<file path="config.mk">
export PLATFORM = ihp-sg13g2
export DESIGN_NAME = result_writeback
export DESIGN_NICKNAME = d
export VERILOG_FILES = /design/src/rtl/result_writeback_pkg.sv /design/src/rtl/result_writeback_lane_packer.sv /design/src/rtl/result_writeback.sv
export SDC_FILE = /design/constraint.sdc
export NUM_CORES = 2
export LEC_CHECK = 0
export BUFFER_PORTS_ARGS = -buffer_cell sg13g2_buf_2
export CORE_MARGIN = 17
export CORE_UTILIZATION = 56
export CTS_BUF_LIST = sg13g2_buf_8
export DETAILED_ROUTE_END_ITERATION = 7
export PLACE_DENSITY_LB_ADDON = 0.05
export SLEW_MARGIN = 10
export SYNTH_ARGS = -nofsm -noshare
export SYNTH_HDL_FRONTEND = slang
export SYNTH_SLANG_ARGS = --single-unit
export TNS_END_PERCENT = 20
</file>
<file path="constraint.sdc">
create_clock -name clk -period 2 [get_ports clk]
set_input_delay 0.3 -clock clk [delete_from_list [all_inputs] [get_ports clk]]
set_output_delay 0.3 -clock clk [all_outputs]
set_load 0.005 [all_outputs]
</file>
<file path="src/rtl/result_writeback_pkg.sv">
`default_nettype none
// ============================================================================
// Module  : result_writeback_pkg
// Brief   : Shared widths, constants and FSM encoding for result_writeback.
// Revision: 1.0 - initial release
// ============================================================================
package result_writeback_pkg;

  localparam int c_DATA_W     = 16;
  localparam int c_PACK       = 8;
  localparam int c_WORD_W     = c_DATA_W * c_PACK;
  localparam int c_ADDR_W     = 32;
  localparam int c_WFIFO_D    = 4;
  localparam int c_CNT_W      = 32;

  // Op sequencing: collect, push partial words, empty the FIFOs, report.
  typedef enum logic [2:0] {
    ST_IDLE  = 3'd0,
    ST_RUN   = 3'd1,
    ST_FLUSH = 3'd2,
    ST_DRAIN = 3'd3,
    ST_DONE  = 3'd4
  } wb_state_t;

endpackage
`default_nettype wire

</file>
<file path="src/rtl/result_writeback_lane_packer.sv">
`default_nettype none
// ============================================================================
// Module  : wb_lane_packer
// Brief   : Packs one engine port's results into full-width words and queues
//           them in a small FIFO; counts received results against the total.
// Revision: 1.0 - initial release
// ============================================================================
module wb_lane_packer
  import result_writeback_pkg::*;
#(
  parameter int DATA_W  = c_DATA_W,
  parameter int PACK    = c_PACK,
  parameter int WFIFO_D = c_WFIFO_D
) (
  input  logic                     clk,
  input  logic                     rst,
  input  logic                     i_start,
  input  logic                     i_run,
  input  logic                     i_flush,
  input  logic [c_CNT_W-1:0]       i_total,
  input  logic                     i_wr_en,
  input  logic [DATA_W-1:0]        i_result,
  input  logic                     i_pop,
  output logic                     o_empty,
  output logic [DATA_W*PACK-1:0]   o_data,
  output logic [PACK-1:0]          o_mask,
  output logic                     o_rcv_done,
  output logic                     o_drop
);

  localparam int IDX_W  = $clog2(PACK);
  localparam int PTR_W  = $clog2(WFIFO_D);
  localparam int WORD_W = DATA_W * PACK;
  localparam logic [PTR_W:0] c_FULL_CNT = WFIFO_D[PTR_W:0];

  logic [PACK-1:0][DATA_W-1:0] r_lanes;
  logic [IDX_W-1:0]            r_idx;
  logic [c_CNT_W-1:0]          r_count;
  logic [c_CNT_W-1:0]          r_total;
  logic [PTR_W:0]              r_wptr;
  logic [PTR_W:0]              r_rptr;
  logic [WORD_W-1:0]           r_fifo_data [WFIFO_D];
  logic [PACK-1:0]             r_fifo_mask [WFIFO_D];

  logic                        w_accept;
  logic                        w_last;
  logic                        w_push;
  logic                        w_pop;
  logic                        w_full;
  logic                        w_push_ok;
  logic [WORD_W-1:0]           w_word;
  logic [PACK-1:0]             w_mask;

  // Strobes only count in RUN and only up to the configured total.
  assign w_accept  = i_run && i_wr_en && (r_count < r_total);
  assign w_last    = w_accept && (r_idx == IDX_W'(PACK - 1));
  assign w_push    = w_last || (i_flush && (r_idx != '0));
  assign o_empty   = (r_wptr == r_rptr);
  assign w_full    = ((r_wptr - r_rptr) == c_FULL_CNT);
  assign w_pop     = i_pop && !o_empty;
  // A pop in the same cycle frees the slot, so a full FIFO still takes the push.
  assign w_push_ok = w_push && (!w_full || w_pop);
  assign o_drop    = w_push && !w_push_ok;
  assign o_rcv_done = (r_count == r_total);
  assign o_data    = r_fifo_data[r_rptr[PTR_W-1:0]];
  assign o_mask    = r_fifo_mask[r_rptr[PTR_W-1:0]];

  // Word being pushed: the top lane bypasses the lane register on a full word.
  always_comb begin
    w_word = r_lanes;
    w_mask = '0;
    if (w_last) begin
      w_word[WORD_W-1 -: DATA_W] = i_result;
    end
    for (int l = 0; l < PACK; l++) begin
      if (w_last || (l < int'(r_idx))) begin
        w_mask[l] = 1'b1;
      end
    end
  end

  // Packing index, lane register, received count and FIFO pointers.
  always_ff @(posedge clk) begin
    if (rst) begin
      r_lanes <= '0;
      r_idx   <= '0;
      r_count <= '0;
      r_total <= '0;
      r_wptr  <= '0;
      r_rptr  <= '0;
    end else if (i_start) begin
      r_lanes <= '0;
      r_idx   <= '0;
      r_count <= '0;
      r_total <= i_total;
      r_wptr  <= '0;
      r_rptr  <= '0;
    end else begin
      if (w_accept) begin
        r_count <= r_count + c_CNT_W'(1);
      end
      if (w_push) begin
        r_lanes <= '0;
      end else if (w_accept) begin
        r_lanes[r_idx] <= i_result;
      end
      if (w_last || i_flush) begin
        r_idx <= '0;
      end else if (w_accept) begin
        r_idx <= r_idx + IDX_W'(1);
      end
      if (w_push_ok) begin
        r_wptr <= r_wptr + (PTR_W+1)'(1);
      end
      if (w_pop) begin
        r_rptr <= r_rptr + (PTR_W+1)'(1);
      end
    end
  end

  // FIFO storage needs no reset; the pointers define what is valid.
  always_ff @(posedge clk) begin
    if (w_push_ok) begin
      r_fifo_data[r_wptr[PTR_W-1:0]] <= w_word;
      r_fifo_mask[r_wptr[PTR_W-1:0]] <= w_mask;
    end
  end

endmodule
`default_nettype wire

</file>
<file path="src/rtl/result_writeback.sv">
`default_nettype none
// ============================================================================
// Module  : result_writeback
// Brief   : Packs conv/pool engine results from two ports into 128-bit words
//           and issues addressed DMA write requests; pulses done per op.
// Revision: 1.0 - initial release
// ============================================================================
module result_writeback
  import result_writeback_pkg::*;
#(
  parameter int DATA_W  = c_DATA_W,
  parameter int PACK    = c_PACK,
  parameter int ADDR_W  = c_ADDR_W,
  parameter int WFIFO_D = c_WFIFO_D
) (
  input  logic                   clk,
  input  logic                   rst,
  input  logic                   i_start,
  input  logic [ADDR_W-1:0]      i_p0_base_addr,
  input  logic [ADDR_W-1:0]      i_p1_base_addr,
  input  logic [c_CNT_W-1:0]     i_p0_total,
  input  logic [c_CNT_W-1:0]     i_p1_total,
  input  logic [DATA_W-1:0]      i_p0_result,
  input  logic                   i_p0_result_wr_en,
  input  logic [DATA_W-1:0]      i_p1_result,
  input  logic                   i_p1_result_wr_en,
  output logic                   o_wr_req,
  output logic [ADDR_W-1:0]      o_wr_addr,
  output logic [DATA_W*PACK-1:0] o_wr_data,
  output logic [PACK-1:0]        o_wr_mask,
  input  logic                   i_wr_ack,
  output logic                   o_busy,
  output logic                   o_done,
  output logic                   o_overflow
);

  localparam int WORD_W = DATA_W * PACK;
  localparam logic [ADDR_W-1:0] c_ADDR_STEP = ADDR_W'(WORD_W / 8);

  wb_state_t           r_state;
  logic                r_busy;
  logic                r_done;
  logic                r_overflow;
  logic                r_wr_req;
  logic [ADDR_W-1:0]   r_wr_addr;
  logic [WORD_W-1:0]   r_wr_data;
  logic [PACK-1:0]     r_wr_mask;
  logic                r_pri_p1;
  logic [ADDR_W-1:0]   r_p0_ptr;
  logic [ADDR_W-1:0]   r_p1_ptr;

  logic                w_start;
  logic                w_run;
  logic                w_flush;
  logic                w_load;
  logic                w_gnt0;
  logic                w_gnt1;
  logic                w_p0_empty;
  logic                w_p1_empty;
  logic [WORD_W-1:0]   w_p0_data;
  logic [WORD_W-1:0]   w_p1_data;
  logic [PACK-1:0]     w_p0_mask;
  logic [PACK-1:0]     w_p1_mask;
  logic                w_p0_rcv_done;
  logic                w_p1_rcv_done;
  logic                w_p0_drop;
  logic                w_p1_drop;

  assign w_start = i_start && (r_state == ST_IDLE);
  assign w_run   = (r_state == ST_RUN);
  assign w_flush = (r_state == ST_FLUSH);

  // Output register can take a new word when empty or when its word is accepted.
  assign w_load = !r_wr_req || i_wr_ack;
  assign w_gnt0 = w_load && !w_p0_empty && (w_p1_empty || !r_pri_p1);
  assign w_gnt1 = w_load && !w_p1_empty && !w_gnt0;

  wb_lane_packer #(
    .DATA_W  (DATA_W),
    .PACK    (PACK),
    .WFIFO_D (WFIFO_D)
  ) u_pack_p0 (
    .clk        (clk),
    .rst        (rst),
    .i_start    (w_start),
    .i_run      (w_run),
    .i_flush    (w_flush),
    .i_total    (i_p0_total),
    .i_wr_en    (i_p0_result_wr_en),
    .i_result   (i_p0_result),
    .i_pop      (w_gnt0),
    .o_empty    (w_p0_empty),
    .o_data     (w_p0_data),
    .o_mask     (w_p0_mask),
    .o_rcv_done (w_p0_rcv_done),
    .o_drop     (w_p0_drop)
  );

  wb_lane_packer #(
    .DATA_W  (DATA_W),
    .PACK    (PACK),
    .WFIFO_D (WFIFO_D)
  ) u_pack_p1 (
    .clk        (clk),
    .rst        (rst),
    .i_start    (w_start),
    .i_run      (w_run),
    .i_flush    (w_flush),
    .i_total    (i_p1_total),
    .i_wr_en    (i_p1_result_wr_en),
    .i_result   (i_p1_result),
    .i_pop      (w_gnt1),
    .o_empty    (w_p1_empty),
    .o_data     (w_p1_data),
    .o_mask     (w_p1_mask),
    .o_rcv_done (w_p1_rcv_done),
    .o_drop     (w_p1_drop)
  );

  // Op sequencer with registered busy/done.
  always_ff @(posedge clk) begin
    if (rst) begin
      r_state <= ST_IDLE;
      r_busy  <= 1'b0;
      r_done  <= 1'b0;
    end else begin
      case (r_state)
        ST_IDLE: begin
          r_done <= 1'b0;
          if (i_start) begin
            r_state <= ST_RUN;
            r_busy  <= 1'b1;
          end
        end
        ST_RUN: begin
          if (w_p0_rcv_done && w_p1_rcv_done) begin
            r_state <= ST_FLUSH;
          end
        end
        ST_FLUSH: begin
          r_state <= ST_DRAIN;
        end
        ST_DRAIN: begin
          if (w_p0_empty && w_p1_empty && !r_wr_req) begin
            r_state <= ST_DONE;
            r_busy  <= 1'b0;
            r_done  <= 1'b1;
          end
        end
        ST_DONE: begin
          r_state <= ST_IDLE;
          r_done  <= 1'b0;
        end
        default: begin
          r_state <= ST_IDLE;
          r_busy  <= 1'b0;
          r_done  <= 1'b0;
        end
      endcase
    end
  end

  // Sticky drop flag and per-port write address pointers.
  always_ff @(posedge clk) begin
    if (rst) begin
      r_overflow <= 1'b0;
      r_p0_ptr   <= '0;
      r_p1_ptr   <= '0;
    end else if (w_start) begin
      r_overflow <= 1'b0;
      r_p0_ptr   <= i_p0_base_addr;
      r_p1_ptr   <= i_p1_base_addr;
    end else begin
      if (w_p0_drop || w_p1_drop) begin
        r_overflow <= 1'b1;
      end
      if (w_gnt0) begin
        r_p0_ptr <= r_p0_ptr + c_ADDR_STEP;
      end
      if (w_gnt1) begin
        r_p1_ptr <= r_p1_ptr + c_ADDR_STEP;
      end
    end
  end

  // Round-robin output register; contents held while a request is stalled.
  always_ff @(posedge clk) begin
    if (rst) begin
      r_wr_req  <= 1'b0;
      r_wr_addr <= '0;
      r_wr_data <= '0;
      r_wr_mask <= '0;
      r_pri_p1  <= 1'b0;
    end else begin
      if (w_load) begin
        if (w_gnt0) begin
          r_wr_req  <= 1'b1;
          r_wr_addr <= r_p0_ptr;
          r_wr_data <= w_p0_data;
          r_wr_mask <= w_p0_mask;
          r_pri_p1  <= 1'b1;
        end else if (w_gnt1) begin
          r_wr_req  <= 1'b1;
          r_wr_addr <= r_p1_ptr;
          r_wr_data <= w_p1_data;
          r_wr_mask <= w_p1_mask;
          r_pri_p1  <= 1'b0;
        end else begin
          r_wr_req  <= 1'b0;
        end
      end
      if (w_start) begin
        r_pri_p1 <= 1'b0;
      end
    end
  end

  assign o_wr_req   = r_wr_req;
  assign o_wr_addr  = r_wr_addr;
  assign o_wr_data  = r_wr_data;
  assign o_wr_mask  = r_wr_mask;
  assign o_busy     = r_busy;
  assign o_done     = r_done;
  assign o_overflow = r_overflow;

endmodule
`default_nettype wire

</file>
Word-level counts from Yosys, hierarchy flattened
Memory sizes are Yosys's and may differ from the RTL's. A register that Yosys moved wholly into a read port is not among the register bits.
Index checks and enable logic that the tools add are counted.

cells by class
  reductions and logical operators = 73
  multiplexer cells = 59
  bitwise operators = 2
  add/sub/neg operators = 12
  magnitude comparators = 20
  equality and inequality tests = 15

operators with widths
  cell                                                                          number
  128-bit bitwise mux                                                           2
  128-bit 2-to-1 mux                                                            2
  32-bit 2-to-1 mux                                                             6
  16-bit demux with 3-bit select                                                2
  32-bit by 1-bit adder with 32-bit output, second input constant               2
  32-bit by 5-bit adder with 32-bit output, second input constant               2
  32-bit equality test                                                          2
  32-bit less-than comparator                                                   2
  16-bit 2-to-1 mux                                                             4
  1-bit 2-to-1 mux                                                              27
  1-bit logical AND                                                             24
  1-bit logical OR                                                              23
  3-bit by 1-bit adder with 3-bit output, second input constant                 6
  3-bit less-than comparator, first input constant                              6
  2-bit 2-to-1 mux                                                              8
  8-bit 2-to-1 mux                                                              2
  3-bit equality test, second input constant                                    5
  3-bit OR reduction                                                            5
  1-bit by 3-bit less-than comparator with 1-bit output, first input constant   4
  2-bit by 3-bit less-than comparator with 1-bit output, first input constant   4
  3-bit case mux with 4 select lines                                            1
  1-bit zero test                                                               9
  3-bit 2-to-1 mux                                                              3
  3-bit by 4-bit less-than comparator with 1-bit output, second input constant  2
  15 further kinds                                                              28

storage, ports and cells
  word-level logic and storage cells = 222
  register bits after elaboration = 642
  bits in writable memories = 1,088
  memories kept = 4
  output and inout bits = 172

memory list
  memory                 words  width  read ports  clocked after memory_dff  wr ports  RTL line                            text
  u_pack_p0.r_fifo_data  4      128    1           1                         1         result_writeback_lane_packer.sv:42  logic [WORD_W-1:0] r_fifo_data [WFIFO_D];
  u_pack_p1.r_fifo_data  4      128    1           1                         1         result_writeback_lane_packer.sv:42
  u_pack_p0.r_fifo_mask  4      8      1           1                         1         result_writeback_lane_packer.sv:43  logic [PACK-1:0] r_fifo_mask [WFIFO_D];
  u_pack_p1.r_fifo_mask  4      8      1           1                         1         result_writeback_lane_packer.sv:43

Depth between registers and ports, before layout
  depth in word-level cells = 12
  gate-level depth with buffers = 16

Modules after synthesis
Synthesis repeated with hierarchy kept, for this count alone.

second synthesis, totals
  cell total of the unflattened synthesis = 6,512
  area total of the unflattened synthesis = 152,980.9 um^2

modules (own cells, without submodules)
  module                      instances  sequential area each (um^2)  area each (um^2)  cells each
  wb_lane_packer (u_pack_p0)  1          36,594.6                     65,458.1          2,508
  wb_lane_packer (u_pack_p1)  1          36,594.6                     64,218.8          2,471
  result_writeback            1          11,757.3                     23,304.0          1,533

Worst setup path after synthesis
Ideal clock, no wire load.

  kind = register to register
  start point = register u_pack_p1.r_count[14]
  end point = memory u_pack_p1.r_fifo_data[0][100] in the netlist's numbering
  data arrival time = 1,789 ps
  stages on the path, launching flop included = 16
  path slack = 89 ps
  setup time = 122 ps
  buffers on the path = 6
  period minus slack after synthesis = 1,911 ps
  path through = dfrbpq_1 -> buf_2 -> xor2_1 -> nor4_2 -> a221oi_1 -> nand3_1 -> or3_1 -> a221oi_1 -> buf_4 -> o21ai_1 -> buf_4 -> nor3_1 -> buf_2 -> buf_8 -> buf_8 -> mux2_1

on the way
  word-level cells in the longest chain between the ends = 7

RTL lines
  item                                    RTL line                             text
  start, declared                         result_writeback_lane_packer.sv:38   logic [c_CNT_W-1:0] r_count;
  start signal, assigned                  result_writeback_lane_packer.sv:100  r_count <= r_count + c_CNT_W'(1);
  32-bit less-than comparator             result_writeback_lane_packer.sv:55   assign w_accept = i_run && i_wr_en && (r_count < r_total);
  1-bit logical AND                       result_writeback_lane_packer.sv:55
  1-bit logical AND                       result_writeback_lane_packer.sv:56   assign w_last = w_accept && (r_idx == IDX_W'(PACK - 1));
  1-bit logical OR                        result_writeback_lane_packer.sv:57   assign w_push = w_last || (i_flush && (r_idx != '0));
  1-bit logical AND                       result_writeback_lane_packer.sv:62   assign w_push_ok = w_push && (!w_full || w_pop);
  1-bit 2-to-1 mux                        result_writeback_lane_packer.sv:123  if (w_push_ok) begin
  1-bit 2-to-1 mux (implied by the code)  result_writeback_lane_packer.sv:124  r_fifo_data[r_wptr[PTR_W-1:0]] <= w_word;
  end, declared                           result_writeback_lane_packer.sv:42

No other way between the ends.

Worst setup path in the final report
  start point = register u_pack_p1.r_total[15]
  end point = memory u_pack_p1.r_fifo_data[2][100] in the netlist's numbering

on the way
  word-level cells in the longest chain between the ends = 7

RTL lines
  item                                    RTL line                             text
  start, declared                         result_writeback_lane_packer.sv:39   logic [c_CNT_W-1:0] r_total;
  start signal, assigned                  result_writeback_lane_packer.sv:95   r_total <= i_total;
  32-bit less-than comparator             result_writeback_lane_packer.sv:55
  1-bit logical AND                       result_writeback_lane_packer.sv:55
  1-bit logical AND                       result_writeback_lane_packer.sv:56
  1-bit logical OR                        result_writeback_lane_packer.sv:57
  1-bit logical AND                       result_writeback_lane_packer.sv:62
  1-bit 2-to-1 mux                        result_writeback_lane_packer.sv:123
  1-bit 2-to-1 mux (implied by the code)  result_writeback_lane_packer.sv:124

No other way between the ends.

==> results.cfg <==
[routing]
first_pass_iters = 5
vias = 51700
via_per_inst = 5.73
detail-route-antenna-nets = 0
wirelength_mm = 298
initialDrtViolationCount = 2410
post_drt_wl_per_cell_um = 33.0
drc = 0

[critical_path]
start_kind = flop
timing.reg2reg.setup_slack_ps = -290
arrival_ps = 2680
crit_required_ps = 2390
cpMaxStageDelayCell = a221oi_1
worst_r2r_startpoint = u_pack_p1.r_total[15]$_SDFFE_PP0P_
r2r-end = u_pack_p1.r_fifo_data[2][100]$_DFFE_PP_
worstSetupPathType = reg2reg
end_kind = flop
worstRegToRegCells = 17
slowest_delay_ps = 260
path_cells = buf_2 -> nor2b_2 -> nor4_2 -> a221oi_1 -> buf_1 -> a21oi_2 -> nor2b_2 -> a221oi_1 -> buf_4 -> o21ai_1 -> nor3_2 -> buf_2 -> buf_16 -> buf_8 -> buf_16 -> buf_4 -> mux2_1
cp_max_fo = 4

[die]
taps = 0
num_io_pins = 338
die_y_um = 545
die_w_um = 545
start_util_pct = 56.6
core_area_um2 = 259000
rows = 134
die_area_um2 = 297000

[place]
placed_area_um2 = 166000
gp_congestion = 0.490
dp_hpwl_mm = 225
place_inst = 8584
port-buffer-count = 337

[synth]
ys_ff_latch = 1734
synth_area_leader_cell = dfrbpq_1
syn_area_um2 = 146000
synthFlopType = dfrbpq_1
syn_inst = 6404
yosysTopAreaCellShare_pct = 58.0
ys_seq_area_share_pct = 58.0
syn_avg_cell_area_um2 = 22.9
ys_types = 34
yosysWarnings = 1
ys_top_cells_by_area = dfrbpq_1, mux2_1, mux4_1, nand2_1, buf_1

[final_layout]
drive_gt1_share_pct = 12.7
layout.cells.non_filler = 9022
final_area_um2 = 177000
final_common_cell = tiehi
syn_to_final_growth_pct = 21.1
mostFrequentLayoutCells = tiehi, dfrbpq_1, mux2_1
layout.nets = 9182
n_antenna_cell = 0
nFillCells = 11300

[run_status]
outcome = finished with violations
violations = fanout limit, setup timing

[sta]
period_share_pct = 114
slew_viol_final = 0
fin_skew_ps = 20.5
setup_ws_ps = -289
setup_tns_ps = -154840
rsz0062_at_grt = true
drv_fanout = 1
fmax_ghz = 0.437
setup_viol = 1297
post-route-min-period_ps = 2290
hold_viol = 0
slew_headroom_pct = 80.9
worst-slew-pin-transition_ps = 478

[power]
total_power_w = 0.0677
powerDensity_nw_per_um2 = 382
power_leakage_nw = 6310
vdd_drop_max_mv = 13.0

[clocking]
cts_htree_levels = 5
cts_buffer_depth = 4
cts.sinks = 1734
tritoncts = done
clk-insertion-delay-late_ps = 510
clk_pin_slew_worst_paths_ps = 30
cts_root_buf = buf_8
numCtsBuffers = 266

[hold_path]
hold_depth = 3
min_from = i_p0_result[6]
hp-class = in2reg
hold_path_end = u_pack_p0.r_lanes[54]$_SDFFE_PP0P_

[global_routing]
antenna_found_initial = 6
grt_overflow = 0
grt.total_usage_pct = 12.7
grt_max_degree = 17
grt_pass1_vias = 55400
grt_pass1_wl_mm = 437

[flow_run]
maxCapViolations = 0
==> kinds of logic after synthesis <==
kind of cell / after synthesis / synth area share, %
flops: 1734 / 58.0
mux: 1478 / 22.0
simple gates: 1407 / 7.92
buf+inv: 938 / 5.95
compound gates: 686 / 4.49
xor+xnor: 160 / 1.59
other cells: 1 / 0.00496
==> per-layer routing <==
metal	wire length, um	vias up	GRT usage [%]
Metal5	19	-	0
Metal4	5380	6	0.203
Metal3	135000	722	21.3
Metal2	157000	23700	29.9
Metal1	-	27300	-
==> worst max-delay path: cells and delay by family, from the launching register on <==
family	cells	cell delay (ps)
AO/OA/AOI/OAI	4	650
buffers and inverters	8	840
flip-flops	1	190
multiplexers	1	150
AND/OR/NAND/NOR	4	320
==> registers in the layout, indices dropped and copies added, names as in the netlist, 128 cells and up, named ones only <==
register,flops
u_pack_p0.r_lanes,128
u_pack_p1.r_lanes,128
o_wr_data,128
u_pack_p0.r_fifo_data,512
u_pack_p1.r_fifo_data,512
==> cells in the mapped netlist, types with 25 or more instances <==
| cell | n |
|---|---|
| nand2b_1 | 103 |
| inv_1 | 64 |
| buf_2 | 117 |
| o21ai_1 | 83 |
| nor2_1 | 214 |
| xor2_1 | 73 |
| nor2b_1 | 96 |
| buf_8 | 76 |
| nor4_1 | 25 |
| nand3_1 | 68 |
| a22oi_1 | 133 |
| dfrbpq_1 | 1734 |
| and2_1 | 134 |
| mux2_1 | 1206 |
| buf_4 | 78 |
| nor3_1 | 60 |
| a21oi_1 | 448 |
| mux4_1 | 272 |
| xnor2_1 | 87 |
| buf_1 | 603 |
| nand4_1 | 51 |
| nand2_1 | 612 |
==> per-stage QoR <==
step	setup WS [ps]	util, %	hold slack [ps]
2_1_floorplan	89.3	-	254
3_3_place_gp	-700	64.2	263
3_5_place_dp	-794	64.2	265
4_1_cts	-314	68.2	12.1
5_1_grt	-470	68.5	1.50
6_report	-289	68.5	101
==> layout make-up <==
cell class              instances  area (um^2)  share of cell area [%]
repair buffers               1485        20100                    11.3
flip-flops and latches       1734        85000                    47.9
multi-input cells            3731        52800                    29.8
tie cells                    1734        12600                    7.10
clock inverters                 1         7.26                 0.00410
clock buffers                 273         6440                    3.63
inverters                      64          350                   0.198
==> power breakdown <==
part	switching, W	internal (W)	total [W]
Combinational	0.00115	0.000612	0.00176
Sequential	0.000133	0.0471	0.0472
Clock	0.00869	0.0101	0.0187
Total	0.00997	0.0578	0.0677
==> worst max path at each step <==
| stage | from | to | slack [ps] | cells after the start |
|---|---|---|---|---|
| CTS | u_pack_p1.r_total[14]$_SDFFE_PP0P_ | u_pack_p1.r_fifo_data[2][38]$_DFFE_PP_ | -310 | 14 |
| global placement | u_pack_p1.r_total[15]$_SDFFE_PP0P_ | u_pack_p1.r_fifo_data[2][109]$_DFFE_PP_ | -700 | 14 |
| floorplan | u_pack_p1.r_count[14]$_SDFFE_PP0P_ | u_pack_p1.r_fifo_data[0][100]$_DFFE_PP_ | 90 | 15 |
| global route | u_pack_p1.r_count[14]$_SDFFE_PP0P_ | u_pack_p1.r_fifo_data[0][41]$_DFFE_PP_ | -470 | 15 |
| detailed placement | u_pack_p1.r_total[15]$_SDFFE_PP0P_ | u_pack_p1.r_fifo_data[2][109]$_DFFE_PP_ | -790 | 13 |
| finish | u_pack_p1.r_total[15]$_SDFFE_PP0P_ | u_pack_p1.r_fifo_data[2][100]$_DFFE_PP_ | -290 | 17 |
==> timing repair <==
item	CTS	global route
endpoints found under the setup margin	1366	1552
resized for setup	133	50
endpoints found under the hold margin	129	1
setup buffers	20	20
hold buffers	129	1
pin swaps	13	11
gates cloned	0	0
(Power assumes the default switching activity.)
